--- src/rtl/lsu_pkg.sv ---
// Shared types and constants for the load/store unit.
package lsu_pkg;

    localparam int DW = 32;

    localparam logic [2:0] LS_B  = 3'b000;
    localparam logic [2:0] LS_H  = 3'b001;
    localparam logic [2:0] LS_W  = 3'b010;
    localparam logic [2:0] LS_BU = 3'b100;
    localparam logic [2:0] LS_HU = 3'b101;

    typedef enum logic [1:0] {
        IDLE,
        REQ,
        RESP,
        FAULT
    } lsu_state_t;

endpackage

--- src/rtl/lsu_if.sv ---
// Word-wide request/ready data-memory port.
interface lsu_if
    import lsu_pkg::*;
#(
    parameter int DATA_WIDTH = DW
);

    localparam int BE_WIDTH = DATA_WIDTH / 8;

    logic                  MemReq;
    logic                  MemWe;
    logic [DATA_WIDTH-1:0] MemAddr;
    logic [DATA_WIDTH-1:0] MemWData;
    logic [BE_WIDTH-1:0]   MemBe;
    logic                  MemReady;
    logic [DATA_WIDTH-1:0] MemRData;

    modport master (
        output MemReq, MemWe, MemAddr, MemWData, MemBe,
        input  MemReady, MemRData
    );

    modport slave (
        input  MemReq, MemWe, MemAddr, MemWData, MemBe,
        output MemReady, MemRData
    );

endinterface

--- src/rtl/lsu_load_align.sv ---
// Picks the addressed lane out of a read word and extends it.
module lsu_load_align
    import lsu_pkg::*;
(
    input  logic [31:0] word,
    input  logic [1:0]  addr,
    input  logic [2:0]  ls_type,
    output logic [31:0] rdata
);

    logic [7:0]  b;
    logic [15:0] h;

    always_comb begin
        b     = word[{addr, 3'b000} +: 8];
        h     = addr[1] ? word[31:16] : word[15:0];
        rdata = word;
        unique case (1'b1)
            ls_type == LS_B:  rdata = {{24{b[7]}}, b};
            ls_type == LS_H:  rdata = {{16{h[15]}}, h};
            ls_type == LS_BU: rdata = {24'b0, b};
            ls_type == LS_HU: rdata = {16'b0, h};
            default:          rdata = word;
        endcase
    end

endmodule

--- src/rtl/load_store_unit.sv ---
// Memory-access stage: checks, issues and completes one load/store at a time.
module load_store_unit
    import lsu_pkg::*;
#(
    parameter int DATA_WIDTH = 32,
    parameter int BE_WIDTH   = DATA_WIDTH / 8
) (
    input  logic                  clk,
    input  logic                  rst,
    input  logic                  LsuValid,
    input  logic                  MemRead,
    input  logic                  MemWrite,
    input  logic [2:0]            LsType,
    input  logic [DATA_WIDTH-1:0] ALUResult,
    input  logic [DATA_WIDTH-1:0] WriteData,
    output logic                  Stall,
    output logic                  RespValid,
    output logic [DATA_WIDTH-1:0] ReadData,
    output logic                  Fault,
    lsu_if.master                 mem
);

    lsu_state_t            state;
    logic                  op, type_ok, misalign, illegal;
    logic [1:0]            lo;
    logic [BE_WIDTH-1:0]   be_n;
    logic [DATA_WIDTH-1:0] wd_n;

    logic                  mem_req, resp_valid, fault, we_q;
    logic [1:0]            lo_q;
    logic [2:0]            type_q;
    logic [BE_WIDTH-1:0]   be_q;
    logic [DATA_WIDTH-1:0] addr_q, wd_q, rdata_q, aligned;

    assign lo = ALUResult[1:0];
    assign op = LsuValid & (MemRead | MemWrite);

    always_comb begin
        type_ok = 1'b0;
        case (LsType)
            LS_B, LS_H, LS_W: type_ok = 1'b1;
            LS_BU, LS_HU:     type_ok = ~MemWrite;
            default:          type_ok = 1'b0;
        endcase
        if (MemRead & MemWrite) type_ok = 1'b0;
    end

    assign misalign = ((LsType[1:0] == 2'b01) & lo[0])
                    | ((LsType[1:0] == 2'b10) & (|lo));
    assign illegal  = ~type_ok | misalign;

    // Store lanes are replicated so the byte enables alone pick the target.
    always_comb begin
        be_n = '1;
        wd_n = WriteData;
        unique case (1'b1)
            LsType[1:0] == 2'b00: begin
                be_n = 4'b0001 << lo;
                wd_n = {4{WriteData[7:0]}};
            end
            LsType[1:0] == 2'b01: begin
                be_n = 4'b0011 << lo;
                wd_n = {2{WriteData[15:0]}};
            end
            default: begin
                be_n = '1;
                wd_n = WriteData;
            end
        endcase
    end

    always_ff @(posedge clk or posedge rst) begin
        if (rst) begin
            state      <= IDLE;
            mem_req    <= 1'b0;
            resp_valid <= 1'b0;
            fault      <= 1'b0;
            we_q       <= 1'b0;
            lo_q       <= '0;
            type_q     <= '0;
            be_q       <= '0;
            addr_q     <= '0;
            wd_q       <= '0;
            rdata_q    <= '0;
        end else begin
            resp_valid <= 1'b0;
            fault      <= 1'b0;
            unique case (state)
                IDLE, RESP: begin
                    if (op && illegal) begin
                        state <= FAULT;
                        fault <= 1'b1;
                    end else if (op) begin
                        state   <= REQ;
                        mem_req <= 1'b1;
                        we_q    <= MemWrite;
                        lo_q    <= lo;
                        type_q  <= LsType;
                        be_q    <= be_n;
                        addr_q  <= {ALUResult[DATA_WIDTH-1:2], 2'b00};
                        wd_q    <= wd_n;
                    end else begin
                        state <= IDLE;
                    end
                end
                REQ: begin
                    if (mem.MemReady) begin
                        state      <= RESP;
                        mem_req    <= 1'b0;
                        resp_valid <= 1'b1;
                        rdata_q    <= mem.MemRData;
                    end
                end
                FAULT:   state <= IDLE;
                default: state <= IDLE;
            endcase
        end
    end

    lsu_load_align u_align (
        .word    (rdata_q),
        .addr    (lo_q),
        .ls_type (type_q),
        .rdata   (aligned)
    );

    assign Stall        = op | (state == REQ);
    assign RespValid    = resp_valid;
    assign Fault        = fault;
    assign ReadData     = (resp_valid & ~we_q) ? aligned : '0;
    assign mem.MemReq   = mem_req;
    assign mem.MemWe    = we_q;
    assign mem.MemAddr  = addr_q;
    assign mem.MemWData = wd_q;
    assign mem.MemBe    = be_q;

endmodule

--- src/flat_wrapper.sv ---
// flat-port wrapper written by rule: the top's interface ports become plain ports
module load_store_unit_flat import lsu_pkg::*;
#(
    parameter int DATA_WIDTH = 32,
    parameter int BE_WIDTH   = DATA_WIDTH / 8
)
  (clk, rst, LsuValid, MemRead, MemWrite, LsType, ALUResult, WriteData, Stall, RespValid, ReadData, Fault, mem_MemReq, mem_MemWe, mem_MemAddr, mem_MemWData, mem_MemBe, mem_MemReady, mem_MemRData);
  lsu_if #(.DATA_WIDTH(DATA_WIDTH)) mem_i ();
  input  logic clk;
  input  logic rst;
  input  logic LsuValid;
  input  logic MemRead;
  input  logic MemWrite;
  input  logic [2:0] LsType;
  input  logic [DATA_WIDTH-1:0] ALUResult;
  input  logic [DATA_WIDTH-1:0] WriteData;
  output logic Stall;
  output logic RespValid;
  output logic [DATA_WIDTH-1:0] ReadData;
  output logic Fault;
  output wire logic [$bits(mem_i.MemReq)-1:0] mem_MemReq;
  output wire logic [$bits(mem_i.MemWe)-1:0] mem_MemWe;
  output wire logic [$bits(mem_i.MemAddr)-1:0] mem_MemAddr;
  output wire logic [$bits(mem_i.MemWData)-1:0] mem_MemWData;
  output wire logic [$bits(mem_i.MemBe)-1:0] mem_MemBe;
  input wire logic [$bits(mem_i.MemReady)-1:0] mem_MemReady;
  input wire logic [$bits(mem_i.MemRData)-1:0] mem_MemRData;
  assign mem_MemReq = mem_i.MemReq;
  assign mem_MemWe = mem_i.MemWe;
  assign mem_MemAddr = mem_i.MemAddr;
  assign mem_MemWData = mem_i.MemWData;
  assign mem_MemBe = mem_i.MemBe;
  assign mem_i.MemReady = mem_MemReady;
  assign mem_i.MemRData = mem_MemRData;
  load_store_unit #(.DATA_WIDTH(DATA_WIDTH), .BE_WIDTH(BE_WIDTH)) u_core (.clk(clk), .rst(rst), .LsuValid(LsuValid), .MemRead(MemRead), .MemWrite(MemWrite), .LsType(LsType), .ALUResult(ALUResult), .WriteData(WriteData), .Stall(Stall), .RespValid(RespValid), .ReadData(ReadData), .Fault(Fault), .mem(mem_i));
endmodule
--- config.mk ---
export PLATFORM = ihp-sg13g2
export DESIGN_NAME = load_store_unit_flat
export DESIGN_NICKNAME = d
export VERILOG_FILES = /design/src/rtl/lsu_pkg.sv /design/src/rtl/lsu_if.sv /design/src/rtl/lsu_load_align.sv /design/src/rtl/load_store_unit.sv /design/src/flat_wrapper.sv
export SDC_FILE = /design/constraint.sdc
export NUM_CORES = 1
export LEC_CHECK = 0
export ABC_AREA = 1
export ABC_CLOCK_PERIOD_IN_PS = 2800
export CORE_MARGIN = 30
export CORE_UTILIZATION = 60
export DETAILED_ROUTE_END_ITERATION = 16
export DONT_BUFFER_PORTS = 1
export GPL_TIMING_DRIVEN = 0
export PLACE_DENSITY = 0.79
export SLEW_MARGIN = 0
export SYNTH_ARGS = -nofsm -noshare
export SYNTH_HDL_FRONTEND = slang
export SYNTH_SLANG_ARGS = --single-unit
export TNS_END_PERCENT = 5
--- constraint.sdc ---
create_clock -name clk -period 2.8 [get_ports clk]
set_input_delay 0.28 -clock clk [delete_from_list [all_inputs] [get_ports clk]]
set_output_delay 0.28 -clock clk [all_outputs]
set_load 0.02 [all_outputs]
Yosys cells after proc, flatten, opt, wreduce, memory -nomap -nowiden
Index checks and enable logic that the tools add are counted.

word-level totals
  register bits after elaboration = 109
  input bits = 105
  output and inout port bits = 105
  word-level logic and storage cells = 74

cells by class
  equal/unequal tests = 15
  shift operators = 3
  multiplexer cells = 19
  bitwise gates (word level) = 13
  reduce and logical (&&, ||, !) cells = 13

operators with widths
  operator                                             number
  case mux 32 bit (4 select lines)                     1
  case mux 32 bit (2 select lines)                     1
  2-to-1 mux 32 bit                                    1
  indexed part select 32 x 6 -> 8 bit                  1
  2-to-1 mux 16 bit                                    1
  equality test 3 bit, second input constant           4
  2-to-1 mux 1 bit                                     9
  case mux 4 bit (2 select lines)                      1
  equality test 2 bit, second input constant           3
  equality test 3 x 1 -> 1 bit, second input constant  2
  logical NOT 3 bit                                    2
  case mux 2 bit (3 select lines)                      1
  OR reduction 2 bit                                   3
  AND 1 bit                                            5
  equality test 2 x 1 -> 1 bit, second input constant  2
  logical NOT 2 bit                                    2
  2-to-1 mux 2 bit                                     2
  inequality test 2 bit, second input constant         2
  NOT 1 bit                                            4
  OR 1 bit                                             4
  case mux 1 bit (2 select lines)                      2
  AND reduction 4 bit                                  1
  << shifter 1 x 2 -> 4 bit, first input constant      1
  << shifter 2 x 2 -> 4 bit, first input constant      1
  7 further kinds                                      7

Depth between registers and ports, before layout
Gate-level depths: netlist (run 1).

  word-level depth = 9
  mapped depth = 11
  depth with buffers taken out = 8

Cells and area by module
From an unflattened synthesis (run 1), not the netlist that was laid out.

unflattened totals
  cells, all modules = 668
  area, all modules = 11,047.9 um2

by module, submodules not included
  module           instances  cells an instance  area each (um2)  sequential area each (um2)
  load_store_unit  1          533                9,897.6          5,339.8
  lsu_load_align   1          135                1,150.3          0.0

Worst setup path before layout (run 1)
OpenSTA, ideal clock, no wires.

  path kind = register to output
  start point = reg u_core.type_q[1]
  end point = out ReadData[21]
  arrival time = 0.924 ns
  data required time = 2.520 ns
  setup slack = 1.596 ns
  cell stages (with the launch flop) = 8
  path buffers = 2
  cells stage by stage = dfrbpq_1 buf_16 nor3_2 nand2_2 nand3_1 nand2_2 buf_8 a21oi_2

between the ends
  cells in the longest elaborated chain, start to end = 3
  elaborated cells on any way between the ends = 6
  classes of those cells = eq/ne (3); mux (2); reduce/logical (1)

RTL lines
  item                                         RTL line                RTL
  from (decl)                                  load_store_unit.sv:31   logic [2:0] type_q;
  from (signal assigned)                       load_store_unit.sv:98   type_q <= LsType;
  equality test 3 bit (tied with other cells)  lsu_load_align.sv:22    ls_type == LS_HU: rdata = {16'b0, h};
  case mux 32 bit (4 select lines) (*)         lsu_load_align.sv:18    unique case (1'b1)
  2-to-1 mux 32 bit (*)                        load_store_unit.sv:130  assign ReadData = (resp_valid & ~we_q) ? aligned : '0;
  to (decl)                                    flat_wrapper.sv:19      output logic [DATA_WIDTH-1:0] ReadData;

Every way passes the cells marked *; elsewhere a longest branch is shown, timed or not.

Worst setup path after layout (run 1)
  start point = reg u_core.type_q[1]
  end point = out ReadData[27]

Same word-level chain as after synthesis.

==> results of run 1 <==
[cells in the final DEF (no fill, tap or decap), drive strengths merged]
| master | synthesis | routed |
|---|---|---|
| nand2 | 235 | 235 |
| nor3 | 2 | 2 |
| a21oi | 34 | 34 |
| nor2 | 9 | 9 |
| nor2b | 2 | 2 |
| mux2 | 26 | 26 |
| buf | 49 | 130 |
| tielo | 1 | 2 |
| dfrbpq | 109 | 109 |
| o21ai | 44 | 44 |
| a22oi | 17 | 17 |
| a21o | 1 | 1 |
| nand2b | 1 | 1 |
| inv | 37 | 40 |
| nand3 | 81 | 81 |
| or2 | 1 | 1 |
[registers in the layout (all words and copies together), names as in the netlist]
signal,count
u_core.rdata_q,32
u_core.mem.MemWe,1
u_core.Fault,1
u_core.mem.MemWData,32
u_core.mem.MemAddr,30
u_core.state,2
u_core.RespValid,1
u_core.lo_q,2
u_core.type_q,3
u_core.mem.MemReq,1
u_core.mem.MemBe,4
[per-layer routing]
| layer | vias up | wire [um] | GRT usage, % |
|---|---|---|---|
| Metal2 | 2306 | 13300 | 24.5 |
| Metal3 | 228 | 12800 | 16.3 |
| Metal4 | 2 | 1470 | 0.430 |
| Metal5 | - | 11 | 0 |
| Metal1 | 2386 | - | - |
[worst max-delay path, delay by kind of cell (launching register included)]
| kind | cells | cell delay [ps] |
|---|---|---|
| and+or+nand+nor | 4 | 620 |
| buffers and inverters | 4 | 580 |
| DFF | 1 | 200 |
| AOI/OAI and AO/OA | 1 | 180 |
[through the flow]
stage	instances	instance area, um2
finish	734	11000
global placement	650	10100
global route	734	11000
CTS	733	11000
detailed placement	713	10600
floorplan	650	10100
[logic make-up (layout without fill, tap and decap cells)]
logic type             Yosys count  after routing  synth area share, %
multiplexers                    26             26                 4.65
buffers and inverters           86            170                 7.48
AND/OR/NAND/NOR                331            331                 25.6
AO/OA/AOI/OAI                   96             96                 9.52
other                            1              2               0.0716
flip-flops                     109            109                 52.7
[worst min path at each step]
stage	slack, ps	from	cells past startpoint	end
finish	50	mem_MemRData[1]	2	u_core.rdata_q[1]$_DFFE_PP0P_
global route	20	ALUResult[31]	2	u_core.mem.MemAddr[31]$_DFFE_PP0P_
CTS	30	mem_MemRData[1]	2	u_core.rdata_q[1]$_DFFE_PP0P_
detailed placement	290	u_core.type_q[2]$_DFFE_PP0P_	2	u_core.type_q[2]$_DFFE_PP0P_
global placement	280	u_core.type_q[2]$_DFFE_PP0P_	2	u_core.type_q[2]$_DFFE_PP0P_
floorplan	270	u_core.type_q[2]$_DFFE_PP0P_	2	u_core.type_q[2]$_DFFE_PP0P_
[layout make-up]
cell class,count,area (um2),share of cell area [%]
Clock buffer,17,392,3.56
Multi-Input combinational cell,453,4030,36.6
Sequential cell,109,5340,48.5
Timing Repair Buffer,64,464,4.22
Clock inverter,3,16.3,0.148
Inverter,37,203,1.84
Tie cell,2,14.5,0.132
Buffer,49,555,5.04
[power groups by stage]
stage / combinational [mW] / clock (mW) / sequential (mW)
after floorplan: 0.646 / 0 / 3.11
after global placement: 0.783 / 0 / 3.25
after detailed placement: 0.876 / 0 / 3.24
after CTS: 0.879 / 0.814 / 3.23
after global routing: 0.981 / 0.863 / 3.26
final: 0.887 / 0.807 / 3.21
==> flow_metrics.tcl, run 1 <==
set metrics [dict create \
    finalSetupViolCount 0 \
    die_h_um 190 \
    final_util_pct 66.1 \
    reg2reg_slack_ps 1380 \
    syn-mean-instance-area_um2 15.6 \
    vias 4922 \
    fmax_mhz 458 \
    crit_type "flop to output pin" \
    startpoint "u_core.type_q[1]$_DFFE_PP0P_" \
    reg2regPathDepth 8 \
    yosysMostFrequentCell "nand2_1" \
    synthCells 649 \
    worst_ep_required_time_ps 2520 \
    dpl_worst_slack_ps 980 \
    holdWs_ps 46.8 \
    cts.sinks 109 \
    status "finished, violations left" \
    clkSlewWorstSetupHoldPaths_ps 40 \
    ioPinCount 210 \
    clkPwrFrac_pct 16.4 \
    reg2reg_from "u_core.state[0]$_DFFE_PP0P_" \
    hold_violations 0 \
    cap_violations 0 \
    drv_fanout 1 \
    drc 0 \
    port_buffers 0 \
    violations "max-fanout violations" \
    cts_root_buf "buf_4" \
    powerDensity_mw_per_mm2 445 \
    antenna_cells 0 \
    swShare_pct 27.6 \
    cts_resized 0 \
    core_mm2 0.0167 \
    cp_max_fo 8 \
    power_leakage_nw 413 \
    grt_util_all_layers_pct 10.1 \
    drv_slew 0 \
    power_mw 4.90 \
    tightest_slew_ps 350 \
    postRouteAntennaNets 0 \
    synth_common_cells "232 x nand2_1, 109 x dfrbpq_1, 81 x nand3_1" \
    endpoint "ReadData[27]" \
    crit_chain "buf_16, buf_1, nor3_2, nand2_2, nand3_1, nand2_2, buf_8, buf_1, a21oi_2" \
    fin_ws_ps 618 \
    p_comb_share_pct 18.1 \
    synth.area.top_cells "dfrbpq_1 53%, nand2_1 17%, nand3_1 7.3%, mux2_1 4.7%, o21ai_1 3.9%" \
    holdBufCountCts 0 \
    post-route-period-util_pct 77.9 \
    finalClockSkew_ps 3.96 \
    post-cts-setup-buffer-count 0 \
    ir_drop_mv 15.1 \
    cp-start-kind "flop" \
    grt_start_max_net_pins 17 \
    vias_per_cell 6.71 \
    cts_tree "done" \
    critPathSlowestCell "nor3_2" \
    rsz0062_at_grt "no" \
    synth_top_area_share_pct 52.7 \
    power_frac_seq_pct 65.5 \
    yosysUniqueCellTypes 25 \
    slew_headroom_pct 86.1 \
    die_area_mm2 0.0361 \
    p_int_mw 3.55 \
    syn_area_mm2 0.0101 \
    drt_iter0_markers 376 \
    drt-total-wl_mm 27.6 \
    die_w_um 190 \
    grt_antenna_before_repair 0 \
    well_tap_count 0 \
    drive_gt1_share_pct 8.58 \
    synth_top_cell_by_area "dfrbpq_1" \
    critPathArrivalTime_ps 1900 \
    rows 34 \
    wl_per_cell_um 37.6 \
    cts_buffers 17 \
    slowest_delay_ps 300 \
    drtPass1Iterations 5 \
    fin_nets 838 \
    grt-ovfl-total 0 \
    ys_ff_latch 109 \
    gp_congestion 0.599 \
    synth_warnings 1 \
    r2r_end "u_core.rdata_q[6]$_DFFE_PP0P_" \
    grt_pass1_vias 4879 \
    finalSetupTns_ps 0 \
    seq_area_frac_synth_pct 52.7 \
    p_switching_mw 1.35 \
    n_fill_cell 825 \
    clockBufferDepth 2 \
    grt_pass1_wl_mm 39.5 \
    hold_path_class "primary input to flop" \
    initial_utilization_pct 60.8 \
    area_growth_pct 8.68 \
    clk_latency_ps 330 \
    htree_levels 4 \
    post-route-min-period_ps 2180 \
    cp-end-kind "output pin" \
    dpl.hpwl_mm 23.2 \
    synth_ff_type "dfrbpq_1" \
]
Note: power is estimated with default switching activity, not from simulation.
==> run 2: changes to the inputs <==
ABC_AREA = 0   (was 1)
ABC_CLOCK_PERIOD_IN_PS = 1880   (was 2800)
CORE_UTILIZATION = 56   (was 60)
PLACE_DENSITY = 0.78   (was 0.79)
clock period = 1.88 ns   (was 2.8 ns; I/O delays follow)
==> run 2 against run 1 <==
Net effect:
- the flow still finishes with violations (max-fanout violations)
- flip-flop and latch count stayed put
- cell count is 23% lower
- non-clock buffer count is 45 higher
- die area is 1.9% higher
- clock power is 49% higher
- first-iteration DRC count is 15% lower
- wire length is 4.1% lower
- area after synthesis is 4.1% lower
- count of clock-buffer cells in the layout stayed put
- hold slack worse by 3.4 ps
- total power is 55% higher
- critical path depth is 2 lower
==> flow_metrics.tcl, run 2 <==
set metrics [dict create \
    gp_congestion 0.577 \
    cts_buffers 17 \
    hold_path_class "primary input to flop" \
    critPathBufInv 3 \
    core_mm2 0.0168 \
    rsz0062_at_grt "yes" \
    metal3_length_mm 11.6 \
    violations "max-fanout violations" \
    dpl_cell_area_mm2 0.0101 \
    drive_gt1_share_pct 12.3 \
    post-route-period-util_pct 99.3 \
    vias 4031 \
    cts_root_buf "buf_4" \
    grt_antenna_before_repair 0 \
    vias_per_cell 7.10 \
    n_fill_cell 682 \
    ioPinCount 210 \
    syn_area_mm2 0.00972 \
    wl_metal4_mm 1.10 \
    finalSetupViolCount 0 \
    powerDensity_mw_per_mm2 648 \
    cp-end-kind "output pin" \
    finalInstanceArea_mm2 0.0118 \
    status "finished, violations left" \
    metal2_length_mm 13.7 \
    drv_slew 0 \
    drv_fanout 1 \
    ir_drop_mv 7.16 \
    crit_path_frequent_cell "buf_2" \
    finalClockSkew_ps 2.43 \
    fmax_mhz 536 \
    path_delay_family "buffers and inverters" \
    post-route-min-period_ps 1870 \
    drt-total-wl_mm 26.5 \
    clkSlewWorstSetupHoldPaths_ps 40 \
    synth.area.top_cells "dfrbpq_1 55%, mux2_1 21%, a21oi_1 5.6%, buf_16 3.7%, mux2_2 2.7%" \
    fin_nets 672 \
    grt_pass1_wl_mm 37.0 \
    cts_tree "done" \
    clk_latency_ps 340 \
    tightest_slew_ps 302 \
    htree_levels 4 \
    dpl.hpwl_mm 20.7 \
    cp_max_fo 8 \
    drc 0 \
    drtPass1Iterations 4 \
    synth_ff_type "dfrbpq_1" \
    slowest_delay_ps 260 \
    cap_violations 0 \
    synthCells 427 \
    antenna_cells 0 \
    die_h_um 192 \
    final_cell_mix "115 x mux2_1, 109 x dfrbpq_1, 74 x dlygate4sd3_1, 59 x buf_1, 47 x a21oi_1" \
    critPathArrivalTime_ps 1680 \
    power_leakage_nw 430 \
    grt_start_max_net_pins 17 \
    critPathSlowestCell "a21oi_1" \
    grt_pass1_vias 4293 \
    hold_violations 0 \
    ys_ff_latch 109 \
    postRouteAntennaNets 0 \
    area_growth_pct 20.9 \
    yosysMostFrequentCell "mux2_1" \
    grt_util_all_layers_pct 9.42 \
    dpl_worst_slack_ps -254 \
    wl_per_cell_um 46.6 \
    seq_area_frac_synth_pct 54.9 \
    cts.sinks 109 \
    synth_warnings 1 \
    top_layer_used "Metal5" \
    die_w_um 192 \
    drt_iter0_markers 319 \
    synth_common_cells "115 x mux2_1, 109 x dfrbpq_1, 60 x a21oi_1" \
    well_tap_count 0 \
    die_area_mm2 0.0368 \
    crit_type "flop to output pin" \
    syn-mean-instance-area_um2 22.8 \
    grt-ovfl-total 0 \
    cp-start-kind "flop" \
    port_buffers 0 \
    slew_headroom_pct 88.0 \
    crit_chain "mux2_1, nand3_1, a21o_1, buf_2, buf_2, buf_1, a21oi_1" \
    rows 34 \
    final_common_cell "mux2_1" \
    clockBufferDepth 2 \
    fin_ws_ps 12.9 \
    post-cts-setup-buffer-count 0 \
    synth_top_area_share_pct 54.9 \
    synth_top_cell_by_area "dfrbpq_1" \
    worst_ep_required_time_ps 1690 \
    initial_utilization_pct 57.7 \
    yosysUniqueCellTypes 27 \
]
-- run 2: cell types whose count changed in the layout (fill, tap and decap cells not counted), sizes merged, moves of 26 or more --
cell,previous run,this run
o21ai,44,18
nand3,81,1
mux2,26,128
dlygate4sd3,0,74
buf,130,100
nand2,235,17
a21oi,34,60
inv,40,12
-- run 2: through the flow --
step	std cells	power [mW]	hold slack (ps)	utilization [%]	TNS, ps
after floorplan	428	5.81	269	-	0
after global placement	428	6.21	276	57.8	0
after detailed placement	473	6.31	278	59.7	-8480
after CTS	567	7.61	33.7	69.4	0
after global routing	568	7.91	29.9	69.8	-544
final	568	7.62	43.5	69.8	0
-- run 2: report_power, final --
| group | switching [mW] | internal [mW] |
|---|---|---|
| Clock | 0.550 | 0.648 |
| Sequential | 0.762 | 4.22 |
| Combinational | 0.627 | 0.811 |
-- run 2: cell type report --
cell class,instances,area [um2],share of cell area (%)
flip-flops and latches,109,5340,45.4
multi-input cells,270,3720,31.7
repair buffers,120,1550,13.2
plain buffers,38,671,5.71
clock buffers,17,392,3.33
inverters,9,50.8,0.432
clock inverters,3,16.3,0.139
tie cells,2,14.5,0.123
-- run 2: what timing repair did --
| item | in CTS | in global routing |
|---|---|---|
| hold endpoints to repair | 74 | 0 |
| hold buffers | 74 | 0 |
| setup endpoints to repair | 2 | 44 |
| resized for setup | 2 | 13 |
-- run 2: path summary, 6_finish.rpt --
| check | startpoint | endpoint | slack (ps) | depth (start not counted) |
|---|---|---|---|---|
| setup / recovery | u_core.lo_q[1]$_DFFE_PP0P_ | ReadData[27] | 10 | 7 |
| hold / removal | ALUResult[0] | u_core.mem.MemBe[0]$_DFFE_PP0P_ | 40 | 2 |
| setup reg to reg | u_core.state[0]$_DFFE_PP0P_ | u_core.mem.MemWData[5]$_DFFE_PP0P_ | 270 | 8 |
| hold reg to reg | u_core.rdata_q[4]$_DFFE_PP0P_ | u_core.rdata_q[4]$_DFFE_PP0P_ | 320 | 1 |
| max in group asynchronous | rst | u_core.mem.MemWData[29]$_DFFE_PP0P_ | 990 | 5 |
| min in group asynchronous | rst | u_core.mem.MemWData[24]$_DFFE_PP0P_ | 300 | 3 |
-- run 2: worst reg2reg max path, delay by kind of cell (launching register included) --
kind	cells	stage delay, ps
flops	1	200
buf+inv	5	850
mux	1	230
simple gates	2	210
-- run 2: metal layers --
layer   track usage, %  vias to the layer above
Metal1               -                     1887
Metal2            23.5                     2001
Metal3            14.7                      139
Metal4           0.484                        4
Metal5               0                        -
-- run 2: cells by family (layout without fill, tap and decap cells) --
kind of cell	Yosys count	in the layout	share of synthesized area, %
other	1	2	0.0747
muxes	128	128	24.1
DFF	109	109	54.9
AOI/OAI and AO/OA	96	96	9.33
and+or+nand+nor	46	46	4.12
buffers and inverters	47	187	7.41
==> run 3: changes to the inputs <==
CELL_PAD_IN_SITES_DETAIL_PLACEMENT = 1   (was unset)
CELL_PAD_IN_SITES_GLOBAL_PLACEMENT = 2   (was unset)
CORE_UTILIZATION = 38   (was 56)
MAX_ROUTING_LAYER = Metal4   (was unset)
PLACE_DENSITY = 0.81   (was 0.78)
==> run 3 against run 2 <==
Net effect:
- the flow still finishes with violations (max-fanout violations)
- register-to-register slack better by 20 ps
- global-route usage increased by 0.64 points
- core utilization decreased by 24 points
- clock power grew 61%
- flip-flop and latch count did not move
- setup slack better by 110 ps
- largest power group unchanged
- highest routed layer is now Metal4
==> flow_metrics.tcl, run 3 (synthesis results as in run 2) <==
set metrics [dict create \
    grt_use_metal4_pct 0 \
    swShare_pct 24.4 \
    use_metal3_pct 12.9 \
    cts_tree "done" \
    drt-total-wl_mm 27.3 \
    critPathArrivalTime_ps 1570 \
    metal2_usage_pct 16.6 \
    post-cts-setup-buffer-count 0 \
    clkSlewWorstSetupHoldPaths_ps 30 \
    cap_violations 0 \
    busiest_layer "Metal2" \
    powerDensity_mw_per_mm2 713 \
    r2r_end "u_core.mem.MemWData[10]$_DFFE_PP0P_" \
    ir_drop_mv 5.43 \
    violations "max-fanout violations" \
    grt_util_all_layers_pct 10.1 \
    initial_utilization_pct 38.4 \
    core_mm2 0.0253 \
    p_int_mw 6.29 \
    fin_ws_ps 122 \
    postRouteAntennaNets 0 \
    drv_fanout 1 \
    finalInstanceArea_mm2 0.0117 \
    well_tap_count 0 \
    final_common_cell "mux2_1" \
    hold_path_class "primary input to flop" \
    hold_violations 0 \
    reg2reg_from "u_core.state[0]$_DFFE_PP0P_" \
    vias 3739 \
    tightest_slew_ps 305 \
    status "finished, violations left" \
    area_growth_pct 20.0 \
    rsz0062_at_grt "no" \
    grt_pass1_wl_mm 37.2 \
    dpl_worst_slack_ps -286 \
    grt_antenna_before_repair 0 \
    drv_slew 0 \
    grt_pass1_vias 4028 \
    slew_headroom_pct 87.8 \
    grt_start_max_net_pins 17 \
    port_buffers 0 \
    power_frac_seq_pct 60.2 \
    grt-ovfl-total 0 \
    cp-end-kind "output pin" \
    drive_gt1_share_pct 10.8 \
    fmax_mhz 569 \
    die_area_mm2 0.0484 \
    clk_latency_ps 300 \
    fin_nets 648 \
    worst_ep_required_time_ps 1690 \
    worstHoldStart "MemWrite" \
    finalSetupViolCount 0 \
    power_mw 8.32 \
    drc 0 \
    startpoint "u_core.lo_q[1]$_DFFE_PP0P_" \
    dpl.hpwl_mm 22.0 \
    final_util_pct 46.1 \
    reg2regPathDepth 8 \
    whs_path_depth 1 \
    die_w_um 220 \
    drtPass1Iterations 4 \
    htree_levels 4 \
    dpl_cell_area_mm2 0.0100 \
    p_comb_share_pct 16.6 \
    ioPinCount 210 \
    cp-start-kind "flop" \
    rows 42 \
    clockBufferDepth 2 \
    p_switching_mw 2.03 \
    power_leakage_nw 915 \
    crit_type "flop to output pin" \
    cts_buffers 17 \
    clkPwrFrac_pct 23.2 \
    post-route-min-period_ps 1760 \
    cts.sinks 109 \
    gp_congestion 0.755 \
    wl_per_cell_um 50.2 \
    die_h_um 220 \
    reg2reg_slack_ps 290 \
    vias_per_cell 6.87 \
    finalClockSkew_ps 10.3 \
    cp_max_fo 8 \
    drt_iter0_markers 145 \
    antenna_cells 0 \
    min_to "u_core.mem.MemWe$_DFFE_PP0P_" \
    final_cell_mix "115 x mux2_1, 109 x dfrbpq_1, 58 x a21oi_1, 58 x buf_1, 51 x dlygate4sd3_1" \
    post-route-period-util_pct 93.5 \
    cts_root_buf "buf_8" \
]
==> run 3: changes by cell type in the layout (fill, tap and decap cells not counted) <==
cell / previous run / this run
a21oi_2: 13 / 2
dlygate4sd3_1: 74 / 51
buf_1: 59 / 58
buf_16: 8 / 24
a21oi_1: 47 / 58
buf_8: 17 / 2
buf_4: 9 / 8
==> run 3: how the worst max path moves through the flow <==
stage / endpoint / slack (ps) / cells past startpoint
after floorplan: u_core.Fault$_DFF_PP0_ / 530 / 1
after global placement: u_core.mem.MemWData[0]$_DFFE_PP0P_ / 190 / 1
after detailed placement: u_core.mem.MemWData[5]$_DFFE_PP0P_ / -290 / 9
after CTS: ReadData[15] / 6 / 7
after global routing: ReadData[16] / 3 / 7
final: ReadData[14] / 120 / 7
==> run 3: power by group through the flow <==
stage | combinational (mW) | sequential [mW] | clock [mW]
after floorplan | 1.03 | 4.78 | 0
after global placement | 1.20 | 5.04 | 0
after detailed placement | 1.30 | 5.05 | 0
after CTS | 1.32 | 5.03 | 1.97
after global routing | 1.50 | 5.10 | 2.05
final | 1.38 | 5.01 | 1.93
==> run 3: area by class of cell <==
type / instances / area, um2
Clock buffer: 17 / 749
Inverter: 9 / 50.8
Buffer: 38 / 671
Multi-Input combinational cell: 270 / 3670
Tie cell: 2 / 14.5
Clock inverter: 3 / 16.3
Sequential cell: 109 / 5340
Timing Repair Buffer: 96 / 1160
Fill cell: 1530 / 13600
==> run 3: critical path: stages, from the launching register on <==
cell      delay, ps
dfrbpq_1        240
buf_8           110
buf_2           150
and2_1          110
buf_1            90
buf_1           200
a22oi_1         120
a21oi_1         260
==> run 3: per-stage QoR <==
stage               hold slack [ps]  std cells  setup TNS, ps
global route                   2.11        544              0
floorplan                       269        428              0
CTS                           0.520        507              0
detailed placement              284        471          -8180
finish                         20.8        544              0
global placement                276        428              0
==> run 3: what timing repair did <==
action                                 in CTS  in global routing
endpoints found under the hold margin      16                 35
gates resized for setup                     0                  4
hold buffers                               16                 35
setup endpoints to repair                   0                 40
==> run 3: layer usage <==
metal	wire [um]	vias up
Metal5	0	-
Metal2	13300	1857
Metal1	-	1840
Metal4	247	0
Metal3	13700	42
